[src/rtl/expr_pkg.sv]
// Shared types and character constants for the expression evaluator.
package expr_pkg;

  localparam int unsigned CHAR_W  = 8;
  localparam int unsigned DIGIT_W = 4;

  typedef enum logic [1:0] {
    EXP_DIG = 2'd0,
    EXP_OP  = 2'd1,
    ERR     = 2'd2,
    DONE    = 2'd3
  } state_e;

  localparam logic [CHAR_W-1:0] CH_0   = 8'h30;
  localparam logic [CHAR_W-1:0] CH_9   = 8'h39;
  localparam logic [CHAR_W-1:0] CH_ADD = 8'h2B;
  localparam logic [CHAR_W-1:0] CH_MUL = 8'h2A;
  localparam logic [CHAR_W-1:0] CH_SUB = 8'h2D;

endpackage

[src/rtl/expr_eval_ctrl_if.sv]
// Character-in / result-out handshake bundle of the expression evaluator.
interface expr_eval_ctrl_if #(
  parameter int unsigned WIDTH = 32
);
  import expr_pkg::*;

  logic              in_valid;
  logic              in_ready;
  logic [CHAR_W-1:0] in_data;
  logic              in_last;
  logic              out_valid;
  logic              out_ready;
  logic [WIDTH-1:0]  out_value;
  logic              out_legal;

  modport master (
    output in_valid, in_data, in_last, out_ready,
    input  in_ready, out_valid, out_value, out_legal
  );

  modport slave (
    input  in_valid, in_data, in_last, out_ready,
    output in_ready, out_valid, out_value, out_legal
  );

endinterface

[src/rtl/expr_char_class.sv]
// Combinational ASCII classifier; '-' is recognised only when EXPR_SUB_OP_EN is defined.
module expr_char_class
  import expr_pkg::*;
(
  input  logic [CHAR_W-1:0]  data_i,
  output logic               is_digit_c_o,
  output logic               is_add_c_o,
  output logic               is_mul_c_o,
  output logic               is_sub_c_o,
  output logic [DIGIT_W-1:0] digit_val_c_o
);

  assign is_digit_c_o  = (data_i >= CH_0) && (data_i <= CH_9);
  assign is_add_c_o    = (data_i == CH_ADD);
  assign is_mul_c_o    = (data_i == CH_MUL);
  assign digit_val_c_o = data_i[DIGIT_W-1:0];

`ifdef EXPR_SUB_OP_EN
  assign is_sub_c_o = (data_i == CH_SUB);
`else
  assign is_sub_c_o = 1'b0;
`endif

endmodule

[src/rtl/expr_eval_ctrl.sv]
// Streaming single-digit infix evaluator with '*' over '+' precedence.
// Optional '-' operator enabled by defining EXPR_SUB_OP_EN.
module expr_eval_ctrl
  import expr_pkg::*;
#(
  parameter int unsigned WIDTH = 32
) (
  input  logic            clk,
  input  logic            clr,
  expr_eval_ctrl_if.slave bus
);

  logic               is_digit;
  logic               is_add;
  logic               is_mul;
  logic               is_sub;
  logic [DIGIT_W-1:0] digit_val;

  expr_char_class u_char_class (
    .data_i        (bus.in_data),
    .is_digit_c_o  (is_digit),
    .is_add_c_o    (is_add),
    .is_mul_c_o    (is_mul),
    .is_sub_c_o    (is_sub),
    .digit_val_c_o (digit_val)
  );

  state_e           state_q,     state_d;
  logic [WIDTH-1:0] sum_q,       sum_d;
  logic [WIDTH-1:0] prod_q,      prod_d;
  logic             pend_mul_q,  pend_mul_d;
  logic             in_ready_q,  in_ready_d;
  logic             out_valid_q, out_valid_d;
  logic [WIDTH-1:0] out_value_q, out_value_d;
  logic             out_legal_q, out_legal_d;
`ifdef EXPR_SUB_OP_EN
  logic             sign_q,      sign_d;
`endif

  logic             accept;
  logic             last_legal;
  logic [WIDTH-1:0] prod_dig;
  logic [WIDTH-1:0] fold_op;
  logic [WIDTH-1:0] fold_fin;

  assign accept   = bus.in_valid && in_ready_q;
  assign prod_dig = pend_mul_q ? WIDTH'(prod_q * WIDTH'(digit_val)) : WIDTH'(digit_val);

  // fold_op closes the current term on an operator; fold_fin closes it on the last digit
`ifdef EXPR_SUB_OP_EN
  assign fold_op  = sign_q ? (sum_q - prod_q)   : (sum_q + prod_q);
  assign fold_fin = sign_q ? (sum_q - prod_dig) : (sum_q + prod_dig);
`else
  assign fold_op  = sum_q + prod_q;
  assign fold_fin = sum_q + prod_dig;
`endif

  assign last_legal = (state_q == EXP_DIG) && is_digit;

  always_comb begin
    state_d     = state_q;
    sum_d       = sum_q;
    prod_d      = prod_q;
    pend_mul_d  = pend_mul_q;
    out_valid_d = out_valid_q;
    out_value_d = out_value_q;
    out_legal_d = out_legal_q;
`ifdef EXPR_SUB_OP_EN
    sign_d      = sign_q;
`endif

    unique case (state_q)
      EXP_DIG: begin
        if (accept) begin
          if (is_digit) begin
            prod_d  = prod_dig;
            state_d = EXP_OP;
          end else begin
            state_d = ERR;
          end
        end
      end
      EXP_OP: begin
        if (accept) begin
          if (is_add || is_sub) begin
            sum_d      = fold_op;
            pend_mul_d = 1'b0;
`ifdef EXPR_SUB_OP_EN
            sign_d     = is_sub;
`endif
            state_d    = EXP_DIG;
          end else if (is_mul) begin
            pend_mul_d = 1'b1;
            state_d    = EXP_DIG;
          end else begin
            state_d = ERR;
          end
        end
      end
      ERR: begin
        state_d = ERR;
      end
      DONE: begin
        if (out_valid_q && bus.out_ready) begin
          out_valid_d = 1'b0;
          sum_d       = '0;
          prod_d      = '0;
          pend_mul_d  = 1'b0;
`ifdef EXPR_SUB_OP_EN
          sign_d      = 1'b0;
`endif
          state_d     = EXP_DIG;
        end
      end
      default: state_d = EXP_DIG;
    endcase

    // The final character overrides the grammar transition and publishes the result
    if (accept && bus.in_last) begin
      state_d     = DONE;
      out_valid_d = 1'b1;
      out_legal_d = last_legal;
      out_value_d = last_legal ? fold_fin : '0;
    end
  end

  assign in_ready_d = (state_d != DONE);

  always_ff @(posedge clk or posedge clr) begin
    if (clr) begin
      state_q     <= EXP_DIG;
      sum_q       <= '0;
      prod_q      <= '0;
      pend_mul_q  <= 1'b0;
      in_ready_q  <= 1'b1;
      out_valid_q <= 1'b0;
      out_value_q <= '0;
      out_legal_q <= 1'b0;
`ifdef EXPR_SUB_OP_EN
      sign_q      <= 1'b0;
`endif
    end else begin
      state_q     <= state_d;
      sum_q       <= sum_d;
      prod_q      <= prod_d;
      pend_mul_q  <= pend_mul_d;
      in_ready_q  <= in_ready_d;
      out_valid_q <= out_valid_d;
      out_value_q <= out_value_d;
      out_legal_q <= out_legal_d;
`ifdef EXPR_SUB_OP_EN
      sign_q      <= sign_d;
`endif
    end
  end

  assign bus.in_ready  = in_ready_q;
  assign bus.out_valid = out_valid_q;
  assign bus.out_value = out_value_q;
  assign bus.out_legal = out_legal_q;

endmodule

[src/flat_wrapper.sv]
// flat-port wrapper written by rule: the top's interface ports become plain ports
module expr_eval_ctrl_flat import expr_pkg::*;
#(
  parameter int unsigned WIDTH = 32
)
  (clk, clr, bus_in_valid, bus_in_data, bus_in_last, bus_out_ready, bus_in_ready, bus_out_valid, bus_out_value, bus_out_legal);
  expr_eval_ctrl_if #(.WIDTH(WIDTH)) bus_i ();
  input  logic clk;
  input  logic clr;
  input wire logic [$bits(bus_i.in_valid)-1:0] bus_in_valid;
  input wire logic [$bits(bus_i.in_data)-1:0] bus_in_data;
  input wire logic [$bits(bus_i.in_last)-1:0] bus_in_last;
  input wire logic [$bits(bus_i.out_ready)-1:0] bus_out_ready;
  output wire logic [$bits(bus_i.in_ready)-1:0] bus_in_ready;
  output wire logic [$bits(bus_i.out_valid)-1:0] bus_out_valid;
  output wire logic [$bits(bus_i.out_value)-1:0] bus_out_value;
  output wire logic [$bits(bus_i.out_legal)-1:0] bus_out_legal;
  assign bus_i.in_valid = bus_in_valid;
  assign bus_i.in_data = bus_in_data;
  assign bus_i.in_last = bus_in_last;
  assign bus_i.out_ready = bus_out_ready;
  assign bus_in_ready = bus_i.in_ready;
  assign bus_out_valid = bus_i.out_valid;
  assign bus_out_value = bus_i.out_value;
  assign bus_out_legal = bus_i.out_legal;
  expr_eval_ctrl #(.WIDTH(WIDTH)) u_core (.clk(clk), .clr(clr), .bus(bus_i));
endmodule
[config.mk]
export PLATFORM = asap7
export DESIGN_NAME = expr_eval_ctrl_flat
export DESIGN_NICKNAME = d
export VERILOG_FILES = /design/src/rtl/expr_pkg.sv /design/src/rtl/expr_eval_ctrl_if.sv /design/src/rtl/expr_char_class.sv /design/src/rtl/expr_eval_ctrl.sv /design/src/flat_wrapper.sv
export SDC_FILE = /design/constraint.sdc
export NUM_CORES = 1
export LEC_CHECK = 0
export BUFFER_PORTS_ARGS = -buffer_cell BUFx2_ASAP7_75t_R
export CAP_MARGIN = 20
export CORE_MARGIN = 1
export CORE_UTILIZATION = 64
export CORNER = TC
export DETAILED_ROUTE_END_ITERATION = 8
export PLACE_DENSITY = 0.85
export SYNTH_ARGS = -nofsm -noshare
export SYNTH_HDL_FRONTEND = slang
export SYNTH_HIERARCHICAL = 1
export SYNTH_MINIMUM_KEEP_SIZE = 0
export SYNTH_SLANG_ARGS = --single-unit
[constraint.sdc]
# times in ps, capacitances in fF
create_clock -name clk -period 1070 [get_ports clk]
set_input_delay 53.5 -clock clk [delete_from_list [all_inputs] [get_ports clk]]
set_output_delay 53.5 -clock clk [all_outputs]
set_load 5 [all_outputs]
* Word level (Yosys, flattened, before mapping)
Cells that the tools add are included.
W data, S select, Z words.
** Word-level totals
- Input port bits :: 13
- Bits in writable memories :: 0
- Logic and storage cells :: 63
- Memories kept :: 0
- ROM bits :: 0
- Output and inout bits :: 35
- Bits in latches :: 0
- Bits in registers :: 102
** Operators by class
- Reductions and logical operators :: 14
- Magnitude comparators :: 2
- Divide/modulo/power cells :: 0
- Add/subtract/negate cells :: 2
- Bitwise logic cells :: 0
- $mul :: 1
- Shift-type cells :: 0
- Multiplexer cells :: 24
- Eq/ne operators :: 12
** Operator list (count)
- $mux W32 :: 7
- $pmux W32 S2 :: 2
- $add A32 B32 Y32 :: 2
- $mul A32 B4 Y32 :: 1
- $eq A8 B6 Y1 const B :: 2
- $mux W2 :: 7
- $reduce_and A4 Y1 :: 3
- $ne A2 B1 Y1 const B :: 5
- $ge A8 B6 Y1 const B :: 1
- $le A8 B6 Y1 const B :: 1
- $pmux W2 S4 :: 1
- $reduce_bool A2 Y1 :: 4
- $mux W1 :: 6
- $logic_and A1 B1 Y1 :: 5
- $eq A2 B2 Y1 const B :: 2
- $ne A3 B1 Y1 const B :: 1
- $eq A2 B1 Y1 const B :: 1
- $logic_not A2 Y1 :: 1
- $ne A2 B2 Y1 const B :: 1
- $pmux W1 S2 :: 1
- $reduce_and A2 Y1 :: 1

* Logic depth before layout (Yosys ltp)
Gate-level depths: netlist (run 1).
- Depth after elaboration :: 7
- Depth in mapped cells :: 23
- Gate-level depth less buffers :: 22

* Cells and area by module
Netlist (run 1), hierarchy kept.
** Modules (own cells, without submodules)
- expr_eval_ctrl :: cells an instance 1641, times used 1, area each 202.647 µm², seq. area each 38.666 µm²
- expr_char_class :: cells an instance 17, times used 1, area each 1.400 µm², seq. area each 0.000 µm²

* Worst setup path before layout (run 1)
OpenSTA, ideal clock, no wires.
- Path type :: input to register
- Start :: input port bus_in_data[1]
- End :: register u_core.out_value_q[30], in the netlist u_core/bus.out_value[30]
- Slack :: 241.7 ps
- Stages on the path :: 21
- Arrival :: 819.6 ps
- Data required time :: 1061.3 ps
- Setup time :: 8.7 ps
- Path buffers :: 4
- Cells stage by stage :: BUFx2 > BUFx2 > BUFx2 > AND2x2 > FAx1 > INVx1 > FAx1 > XOR2x2 > BUFx2 > AND2x2 > OAI21x1 > AND5x2 > OA211x2 > OR5x2 > XNOR2x1 > OR4x1 > OA211x2 > OA21x2 > OA22x2 > OA211x2 > OR3x1
** On the way
- Cells in the longest elaborated chain, start to end :: 4
- Elaborated cells on any way between the ends :: 8
- Classes of those cells :: add/sub (1); mul (1); order compare (2); mux (2); reduce/logical (2)
** RTL lines
- from (decl) :: line flat_wrapper.sv:11 : input wire logic [$bits(bus_i.in_data)-1:0] bus_in_data;
- $mul A32 B4 Y32, or another cell as far along :: line expr_eval_ctrl.sv:47 : assign prod_dig = pend_mul_q ? WIDTH'(prod_q * WIDTH'(digit_val)) : WIDTH'(digit_val);
- $mux W32 or $logic_and A1 B1 Y1 (tied branches) :: line expr_eval_ctrl.sv:47, expr_char_class.sv:13
- $add A32 B32 Y32 or $logic_and A1 B1 Y1 (tied branches) :: line expr_eval_ctrl.sv:55, expr_eval_ctrl.sv:58
- $mux W32 * :: line expr_eval_ctrl.sv:123 : out_value_d = last_legal ? fold_fin : '0;
- to (signal assigned) :: line expr_eval_ctrl.sv:149 : out_value_q <= out_value_d;
- to (decl) :: line expr_eval_ctrl.sv:34 : logic [WIDTH-1:0] out_value_q, out_value_d;
Every way passes the cells marked *; elsewhere a longest branch is shown, timed or not.
A chain may end at the register's enable or synchronous reset.

* Worst setup path in the final report (run 1)
- Start :: register u_core.prod_q[2]
- End :: register u_core.out_value_q[30], in the netlist u_core/bus.out_value[30]
** On the way
- Cells in the longest elaborated chain, start to end :: 4
** RTL lines
- from (decl) :: line expr_eval_ctrl.sv:30 : logic [WIDTH-1:0] prod_q, prod_d;
- from (signal assigned) :: line expr_eval_ctrl.sv:145 : prod_q <= prod_d;
- $mul A32 B4 Y32 :: line expr_eval_ctrl.sv:47
- $mux W32 :: line expr_eval_ctrl.sv:47
- $add A32 B32 Y32 :: line expr_eval_ctrl.sv:55 : assign fold_fin = sum_q + prod_dig;
- $mux W32 :: line expr_eval_ctrl.sv:123
No other way between the ends.

==> parameters.txt, run 1 <==
Parameter                              Value

Worst setup path
  Critical path fanouts, max ... 9
  Top cell by count, worst path ... OA211x2
  Startpoint types ... register
  Worst path cell trace ... INVx1 > AND2x2 > XNOR2x2 > XNOR2x2 > FAx1 > AOI22x1 > AOI211x1 > OR4x2 > AND5x2 > OA211x2 > OR5x2 > XNOR2x1 > OR4x1 > OA211x2 > OA21x2 > OA22x2 > OA211x2 > OR3x1
  Cell family with most CP delay ... simple AND/OR/NAND/NOR gates
  Worst path arrival time ... 1034 ps
  Critical-path top delay cell ... FAx1
  Longest individual stage delay on the worst path ... 183 ps
  Number of buffers and inverters on the critical path ... 1
  Crit. End Element ... register
  Data required time at the worst endpoint ... 1137 ps
  Path type of the worst setup path ... register to register

Synthesis
  Largest area contributor in the synthesized netlist ... DFFASRHQNx1
  Portion of synthesized cell area occupied by the leading cell type ... 18.9%
  Commonest cells in the netlist ... AND2x2 (185), INVx1 (185), XNOR2x2 (104)
  Share of synthesized area occupied by flip-flops and latches ... 18.9%
  Mean area per synthesized cell ... 0.123 sq um
  Post-Syn Instances ... 1658
  Cell types occupying the most area after synthesis ... DFFASRHQNx1 (19%), XNOR2x2 (8.2%), AND2x2 (7.9%)
  Fraction of registers with async set/reset ... 100%
  Number of warning messages in the yosys log ... 34
  Count of different cell masters after synthesis ... 46
  Dominant synthesized flop cell ... DFFASRHQNx1
  Syn Std Cell Area ... 204 sq um
  Number of storage elements in the synthesis netlist ... 102

STA
  Setup-failing EPs final ... 0
  Number of max-slew violations in the final report ... 0
  Clock period minus final worst setup slack ... 968 ps
  Worst clock skew ... 6.37 ps
  Max transition margin ... 16.6%
  Final hold vios ... 0
  Fmax achieved ... 1030 MHz
  Transition time at the pin with the least slew margin ... 267 ps
  Final-layout setup total negative slack ... 0 ps
  Post-route clock period utilization ... 90.4%
  RSZ-0062 raised after global routing ... no

Clock tree
  CTS max path bufs ... 2
  Setup fix buffers added after clock tree synthesis ... 0
  Source-to-sink clock delay at the later pin of the worst-skew pair ... 72 ps
  CTS tree ... built
  Resized cells post-CTS ... 0
  CTS Buf Count ... 9
  H-tree lvl count ... 3
  Reg clk slew, reported paths ... 36 ps
  Clock sink total ... 102
  Count of hold buffers inserted by post-cts repair ... 1
  Root buffer selected by CTS ... BUFx4

Flow run
  Max-Cap Viols ... 0

Global route
  Maximum number of pins on one net before global-route repair ... 70
  Busiest layer in global routing ... M2
  Via count of the first global-routing pass ... 13677
  M4 capacity usage during global routing ... 3.46%
  Overall overflow remaining after global route ... 0
  Global Route M3 Usage ... 27.4%
  GR Util All Layers ... 14.0%
  First-pass GRT wire length ... 7100 um
  M2 routing resource usage after global routing ... 35.5%

Final layout
  Fraction of final layout cells sized beyond drive strength 1 ... 39.6%
  Number of inserted diodes ... 0
  Sequential standard cell area ... 38.7 sq um
  Post-layout util ... 67.8%
  Total number of nets in the final design ... 1807
  Area grow syn2layout ... 3.88%
  Number of filler cells placed in the layout ... 1548
  Multi-input logic area ... 150 sq um

Detailed routing
  M2 wire length ... 1540 um
  WL M4 ... 771 um
  Via count ... 15707
  Drt first-iter violations ... 512
  Routed length on M3 ... 2180 um
  Remaining antenna violation count ... 0
  Average vias per placed instance ... 8.41
  Routed length per placed instance ... 2.45 um
  Detailed-routing iteration count for the pre-antenna-repair pass ... 4
  DRC ... 0
  Overall routed net length ... 4570 um

Power and ir drop
  Total power density per cell area ... 3850 nW/um^2
  Leakage dissipation ... 172 nW
  Worst ir drop on vdd ... 1.47 mV

Outcome
  Outcome ... finished, final reports clean

Worst hold path
  Type of the most critical hold path ... input port to asynchronous set/reset pin

Die
  FP Rows ... 65
  Die Outline Area ... 394 sq um
  Core area ... 313 sq um
  I/O pin count ... 48
  Initial Utilization ... 65.2%
  Die W ... 19.9 um
  Die extent in y ... 19.9 um

Placed design
  Placer congestion estimate ... 0.629
  Half-perimeter wire length of the detailed placement result ... 3540 um
  Port Buf Inserts ... 47
cell usage in the layout, fill, tap and decap left out, types with 16 or more instances in the layout:
cell type | synthesis | layout
TIEHIx1 | 1 | 102
AO32x1 | 34 | 34
OR4x1 | 25 | 25
AND3x1 | 49 | 49
OAI21x1 | 50 | 50
DFFASRHQNx1 | 102 | 102
OAI22x1 | 42 | 42
NOR2x1 | 46 | 46
OA21x2 | 74 | 74
OA211x2 | 33 | 33
AO21x1 | 85 | 84
FAx1 | 62 | 62
BUFx2 | 93 | 49
MAJx2 | 45 | 45
XNOR2x2 | 104 | 104
OR3x1 | 64 | 64
AOI21x1 | 16 | 16
NAND2x1 | 92 | 92
AND2x2 | 185 | 185
OR2x2 | 66 | 66
XOR2x2 | 54 | 54
AND4x1 | 27 | 27
INVx1 | 185 | 183
where the power goes:
part	switching (W)	internal [W]	leakage, nW
Sequential	0	0.0000787	17.9
Clock	0.0000464	0.0000236	2.30
Combinational	0.000353	0.000314	152
cell families after synthesis:
| group | Yosys count | synth area share, % |
|---|---|---|
| buf+inv | 283 | 7.57 |
| fa+ha+maj | 107 | 9.10 |
| other cells | 2 | 0.0429 |
| flops | 102 | 18.9 |
| xor+xnor | 159 | 12.5 |
| simple gates | 597 | 27.3 |
| compound gates | 408 | 24.5 |
area by class of cell:
cell class              instances  area share (%)
multi-input cells            1271            70.7
flip-flops and latches        102            18.2
inverters                     185            3.84
repair buffers                 60            2.14
tie cells                     103            2.13
well taps                     130            1.79
clock inverters                 6           0.633
clock buffers                  10           0.530
routing by layer:
layer | part of all wire, % | up-vias
M1 | - | 5599
M2 | 34 | 8549
M3 | 48 | 1489
M4 | 17 | 70
M5 | 1.6 | 0
M6 | 0 | 0
M7 | 0 | -
state kept, by name (all words and copies together), names as in the netlist:
| name | count |
|---|---|
| u_core/bus.in_ready | 1 |
| u_core/bus.out_legal | 1 |
| u_core/bus.out_valid | 1 |
| u_core/bus.out_value | 32 |
| u_core/pend_mul_q | 1 |
| u_core/prod_q | 32 |
| u_core/state_q | 2 |
| u_core/sum_q | 32 |
worst paths after layout:
path / from / slack, ps / to / cells after the start
max reg2reg: u_core/prod_q[2] / 102 / u_core/bus.out_value[30] / 18
min reg2reg: u_core/bus.out_value[14] / 56 / u_core/bus.out_value[14] / 1
min: clr / 15 / u_core/bus.out_value[1] / 3
max in group asynchronous: clr / 895 / u_core/sum_q[28] / 4
max: u_core/prod_q[2] / 102 / u_core/bus.out_value[30] / 18
min in group clk: bus_out_ready / 20 / u_core/bus.out_valid / 4
per-stage QoR:
step | power (W) | hold WS (ps) | area (sq um) | cells | setup WS, ps
floorplan | 0.000676 | 55.2 | 208 | 1759 | 242
global placement | 0.000731 | 57.1 | 209 | 1849 | 141
detailed placement | 0.000738 | 57.5 | 209 | 1849 | 124
CTS | 0.000806 | 2.16 | 212 | 1866 | 118
global route | 0.000839 | 12.0 | 212 | 1867 | 82.2
finish | 0.000816 | 14.8 | 212 | 1867 | 102
worst register-to-register path: cells and delay by family (launching register included):
kind | cells | stage delay [ps]
compound gates | 7 | 264
xor+xnor | 3 | 107
fa+ha+maj | 1 | 184
buf+inv | 1 | 42
flops | 1 | 89
simple gates | 6 | 275
No activity file was read; power rests on OpenSTA's default activity.
==> inputs of run 2 (changes only) <==
RECOVER_POWER = 25   (was default)
==> run 2 against run 1 <==
  * The run now ends with max-slew violations unresolved
  * Die area did not move
  * Fmax unchanged
  * Cell area about the same
  * Clock power is essentially flat
  * Final cell count did not move
  * First-iteration DRC count is the same
  * Global-route usage unchanged
  * Sequential power about the same
  * Count of clock-buffer cells in the layout unchanged
==> parameters.txt, run 2 (same netlist as run 1, synthesis figures left out) <==
Parameter                              Value

Outcome
  Outcome ... finished, violations left
  Failing checks ... max-slew violations

Worst setup path
  Critical register-to-register path endpoint ... u_core/bus.out_value[30]
  Critical path fanouts, max ... 9
  Startpoint types ... register
  Crit. End Element ... register
  Path type of the worst setup path ... register to register
  R2R Path Start ... u_core/prod_q[2]
  Setup slack of the most critical reg-to-reg path ... 102 ps
  Data required time at the worst endpoint ... 1137 ps
  Worst path arrival time ... 1034 ps
  Worst Reg2Reg Path Length in Cells ... 18

Die
  Die extent in y ... 19.9 um
  Die W ... 19.9 um
  I/O pin count ... 48
  FP Rows ... 65
  Initial Utilization ... 65.2%
  Die Outline Area ... 394 sq um
  Core area ... 313 sq um

Global route
  Maximum number of pins on one net before global-route repair ... 70
  First-pass GRT wire length ... 7100 um
  Via count of the first global-routing pass ... 13677
  GR Util All Layers ... 14.0%
  Overall overflow remaining after global route ... 0

Power and ir drop
  Total internal power ... 0.000417 W
  Clock network fraction of design power ... 8.6%
  Switching portion of total power ... 48.9%
  Leakage dissipation ... 172 nW
  Switching power summed over all nets ... 0.000399 W
  Total power density per cell area ... 3850 nW/um^2
  Sequential power share ... 9.7%
  Worst ir drop on vdd ... 1.47 mV
  Share of power burned in combinational logic ... 81.8%

Detailed routing
  Average vias per placed instance ... 8.41
  Drt first-iter violations ... 512
  DRC ... 0
  Routed length per placed instance ... 2.45 um
  Overall routed net length ... 4570 um
  Via count ... 15705
  Detailed-routing iteration count for the pre-antenna-repair pass ... 4
  Remaining antenna violation count ... 0

STA
  Transition time at the pin with the least slew margin ... 330 ps
  Fmax achieved ... 1030 MHz
  Worst hold margin ... 19.8 ps
  Post-route clock period utilization ... 90.4%
  Number of max-slew violations in the final report ... 70
  Worst clock skew ... 6.37 ps
  Setup-failing EPs final ... 0
  Clock period minus final worst setup slack ... 968 ps
  RSZ-0062 raised after global routing ... no
  Final hold vios ... 0
  Final-layout setup total negative slack ... 0 ps
  Max transition margin ... -3.25%

Placed design
  Placer congestion estimate ... 0.629
  Half-perimeter wire length of the detailed placement result ... 3540 um
  Placed inst area ... 209 sq um
  Port Buf Inserts ... 47

Final layout
  Multi-input logic area ... 150 sq um
  Sequential standard cell area ... 38.7 sq um
  Number of filler cells placed in the layout ... 1550
  Most common cell after layout, fill and taps aside ... AND2x2
  Area grow syn2layout ... 3.86%
  Number of inserted diodes ... 0
  Total number of nets in the final design ... 1807
  Fraction of final layout cells sized beyond drive strength 1 ... 39.6%
  Leading cell types in the layout, fill and taps excluded ... AND2x2 (185), INVx1 (184), XNOR2x2 (104)
  Non-Filler Cell Area, Final ... 212 sq um

Worst hold path
  Worst Min Path Start ... bus_out_ready
  Type of the most critical hold path ... input port to register
  Destination of the worst hold path ... u_core/bus.out_valid
  Worst Hold Depth ... 4

Clock tree
  Reg clk slew, reported paths ... 36 ps
  H-tree lvl count ... 3
  Root buffer selected by CTS ... BUFx4
  Source-to-sink clock delay at the later pin of the worst-skew pair ... 72 ps
  CTS max path bufs ... 2
  Clock sink total ... 102
  CTS Buf Count ... 9
  CTS tree ... built

Flow run
  Max-Cap Viols ... 0
run 2: cell count changes in the layout (fill, tap and decap cells not counted):
| cell | delta |
|---|---|
| BUFx2 | +1 |
| BUFx3 | -1 |
| INVx1 | +1 |
| INVx3 | -1 |
run 2: routing by layer:
| metal | share of wire [%] | wire, um | up-vias | GRT usage [%] |
|---|---|---|---|---|
| M1 | - | - | 5599 | - |
| M2 | 34 | 1540 | 8549 | 35.5 |
| M3 | 48 | 2180 | 1487 | 27.4 |
| M4 | 17 | 770 | 70 | 3.46 |
| M5 | 1.6 | 74 | 0 | 2.10 |
| M6 | 0 | 0 | 0 | 0 |
| M7 | 0 | 0 | - | 0 |
run 2: cell type report:
type | instances | area share (%)
Inverter | 185 | 3.83
Sequential cell | 102 | 18.2
Tap cell | 130 | 1.79
Clock inverter | 6 | 0.633
Timing Repair Buffer | 60 | 2.13
Tie cell | 103 | 2.13
Multi-Input combinational cell | 1271 | 70.7
Clock buffer | 10 | 0.530
run 2: power by group through the flow:
| stage | clock, W | combinational (W) | sequential [W] |
|---|---|---|---|
| 6_report | 0.0000700 | 0.000667 | 0.0000788 |
| 5_1_grt | 0.0000719 | 0.000689 | 0.0000788 |
| 4_1_cts | 0.0000691 | 0.000658 | 0.0000787 |
| 3_5_place_dp | 0 | 0.000656 | 0.0000816 |
| 3_3_place_gp | 0 | 0.000649 | 0.0000816 |
| 2_1_floorplan | 0 | 0.000594 | 0.0000820 |
run 2: worst max-delay path by stage:
| stage | slack [ps] | cells past startpoint | to | start |
|---|---|---|---|---|
| after floorplan | 242 | 21 | u_core/bus.out_value[30] | bus_in_data[1] |
| after global placement | 141 | 19 | u_core/bus.out_value[30] | bus_in_data[3] |
| after detailed placement | 124 | 18 | u_core/bus.out_value[30] | bus_in_data[1] |
| after CTS | 118 | 18 | u_core/bus.out_value[30] | u_core/prod_q[2] |
| after global routing | 82 | 18 | u_core/bus.out_value[30] | u_core/prod_q[2] |
| final | 102 | 18 | u_core/bus.out_value[30] | u_core/prod_q[2] |
run 2: what timing repair did:
action / 4_1_cts / 5_1_grt
setup buffers: 0 / 0
gates resized for setup: 0 / 0
hold buffers: 1 / 1
hold endpoints to repair: 25 / 1
run 2: through the flow:
stage	setup WS (ps)	cells	total power [W]	utilization (%)
floorplan	242	1759	0.000676	-
global placement	141	1849	0.000731	66.9
detailed placement	124	1849	0.000738	66.9
CTS	118	1866	0.000806	67.8
global route	82.2	1867	0.000839	67.8
finish	102	1867	0.000816	67.8
run 2: critical path, cell delays in order, from the launching register on:
cell and delay (ps):
DFFASRHQNx1 89, INVx1 42, AND2x2 30, XNOR2x2 36, XNOR2x2 31, FAx1 183, AOI22x1 57, AOI211x1 48
OR4x2 67, AND5x2 41, OA211x2 36, OR5x2 60, XNOR2x1 39, OR4x1 46, OA211x2 34, OA21x2 24
OA22x2 26, OA211x2 37, OR3x1 27
==> inputs of run 3 (changes only) <==
BUFFER_PORTS_ARGS = default   (was -buffer_cell BUFx2_ASAP7_75t_R)
CORE_UTILIZATION = 65   (was 64)
DONT_BUFFER_PORTS = 1   (was default)
==> run 3 against run 2 <==
  * The run still ends with max-slew violations unresolved
  * Flip-flop and latch count is the same
  * Worst hold slack worse by 14 ps
  * Largest cell class unchanged
  * Clock power fell by 9.0%
  * Fmax up 0.60%
  * Count of clock-buffer cells in the layout shrank 1
  * Non-clock buffer count shrank 52
  * Sequential share of layout area is 0.38 points higher
  * Via count fell by 2.2%
  * Die area decreased by 1.4%
  * Total power decreased by 1.7%
==> parameters.txt, run 3 (same netlist as run 1, synthesis figures left out) <==
Parameter                              Value

Outcome
  Outcome ... finished, violations left
  Failing checks ... max-slew violations

Global route
  Overall overflow remaining after global route ... 0
  First-pass GRT wire length ... 7010 um
  Maximum number of pins on one net before global-route repair ... 69
  GR Util All Layers ... 13.9%
  Via count of the first global-routing pass ... 13552

STA
  Worst path setup slack after routing ... 108 ps
  Final hold vios ... 0
  RSZ-0062 raised after global routing ... no
  Clock period minus final worst setup slack ... 962 ps
  Worst hold margin ... 5.68 ps
  Worst clock skew ... 7.50 ps
  Number of max-slew violations in the final report ... 65
  Post-route clock period utilization ... 89.9%
  Final-layout setup total negative slack ... 0 ps
  Max transition margin ... -9.06%
  Fmax achieved ... 1040 MHz
  Transition time at the pin with the least slew margin ... 349 ps
  Setup-failing EPs final ... 0

Die
  FP Rows ... 65
  Die extent in y ... 19.7 um
  I/O pin count ... 48
  Core area ... 310 sq um
  Die Outline Area ... 389 sq um
  Die W ... 19.7 um
  Initial Utilization ... 65.8%

Placed design
  Placer congestion estimate ... 0.606
  Cells after DPL ... 1794
  Half-perimeter wire length of the detailed placement result ... 3490 um
  Port Buf Inserts ... 0
  Worst setup slack after placement ... 127 ps

Final layout
  Number of inserted diodes ... 0
  Fraction of final layout cells sized beyond drive strength 1 ... 37.7%
  Leading cell types in the layout, fill and taps excluded ... AND2x2 (185), INVx1 (184), XNOR2x2 (104)
  Number of filler cells placed in the layout ... 1547
  Total number of nets in the final design ... 1755
  Most common cell after layout, fill and taps aside ... AND2x2
  Final standard cell count with taps included and fillers excluded ... 1815
  Area grow syn2layout ... 1.74%

Detailed routing
  Via count ... 15364
  WL M4 ... 717 um
  Overall routed net length ... 4470 um
  Routed length on M3 ... 2230 um
  Detailed-routing iteration count for the pre-antenna-repair pass ... 4
  Average vias per placed instance ... 8.47
  DRC ... 0
  Drt first-iter violations ... 379
  M2 wire length ... 1480 um
  Routed length per placed instance ... 2.46 um
  Remaining antenna violation count ... 0

Power and ir drop
  Total power density per cell area ... 3860 nW/um^2
  Leakage dissipation ... 165 nW
  Worst ir drop on vdd ... 1.71 mV

Worst setup path
  Worst path arrival time ... 1029 ps
  Crit. End Element ... register
  Data required time at the worst endpoint ... 1137 ps
  Path type of the worst setup path ... register to register
  Critical path fanouts, max ... 9
  Startpoint types ... register

Clock tree
  Clock sink total ... 102
  CTS tree ... built
  Root buffer selected by CTS ... BUFx4
  Reg clk slew, reported paths ... 35 ps
  H-tree lvl count ... 3
  CTS max path bufs ... 2
  CTS Buf Count ... 9
  Source-to-sink clock delay at the later pin of the worst-skew pair ... 72 ps

Flow run
  Max-Cap Viols ... 0

Worst hold path
  Type of the most critical hold path ... input port to register
-- run 3: critical path, cell delays in order, from the launching register on --
cell	delay, ps
DFFASRHQNx1	90
INVx1	42
AND2x2	31
XNOR2x2	36
XNOR2x2	31
FAx1	184
AOI22x1	59
AOI211x1	45
OR4x2	65
AND5x2	40
OA211x2	36
OR5x2	60
XNOR2x1	38
OR4x1	45
OA211x2	33
OA21x2	24
OA22x2	26
OA211x2	38
OR3x1	28
-- run 3: area by class of cell --
cell class	count	area (sq um)	share of cell area [%]
repair buffers	8	0.612	0.295
multi-input cells	1271	150	72.2
well taps	130	3.79	1.83
tie cells	103	4.51	2.17
clock buffers	9	0.919	0.442
flip-flops and latches	102	38.7	18.6
inverters	185	8.11	3.91
clock inverters	7	1.12	0.541
-- run 3: what timing repair did --
action                    CTS  global route
hold buffers                5             0
setup buffers               0             0
gates resized for setup     0             0
hold endpoints to repair   57             0
-- run 3: final timing paths --
check	to	cells after the start	from	slack [ps]
max	u_core/bus.out_value[30]	18	u_core/prod_q[2]	108
min	u_core/bus.out_valid	3	bus_out_ready	6
max reg2reg	u_core/bus.out_value[30]	18	u_core/prod_q[2]	108
min reg2reg	u_core/bus.out_value[3]	1	u_core/bus.out_value[3]	57
max in group asynchronous	u_core/bus.in_ready	4	clr	756
min in group asynchronous	u_core/sum_q[1]	3	clr	57
-- run 3: report_power, final --
part | total, W | switching [W] | internal (W)
logic | 0.000660 | 0.000347 | 0.000312
registers | 0.0000788 | 0 | 0.0000788
clock network | 0.0000637 | 0.0000443 | 0.0000194
-- run 3: through the flow --
| step | cell area [sq um] | power (W) | utilization [%] |
|---|---|---|---|
| after floorplan | 208 | 0.000676 | - |
| after global placement | 205 | 0.000725 | 66.2 |
| after detailed placement | 205 | 0.000733 | 66.2 |
| after CTS | 208 | 0.000794 | 67.0 |
| after global routing | 208 | 0.000827 | 67.0 |
| final | 208 | 0.000802 | 67.0 |
-- run 3: metal layers --
metal / up-vias / part of all wire (%) / track usage [%]
M6: 0 / 0.022 / 0
M2: 8525 / 33 / 33.8
M3: 1302 / 50 / 29.2
M4: 40 / 16 / 3.24
M7: - / 0 / 0
M5: 2 / 0.74 / 1.22
M1: 5495 / - / -
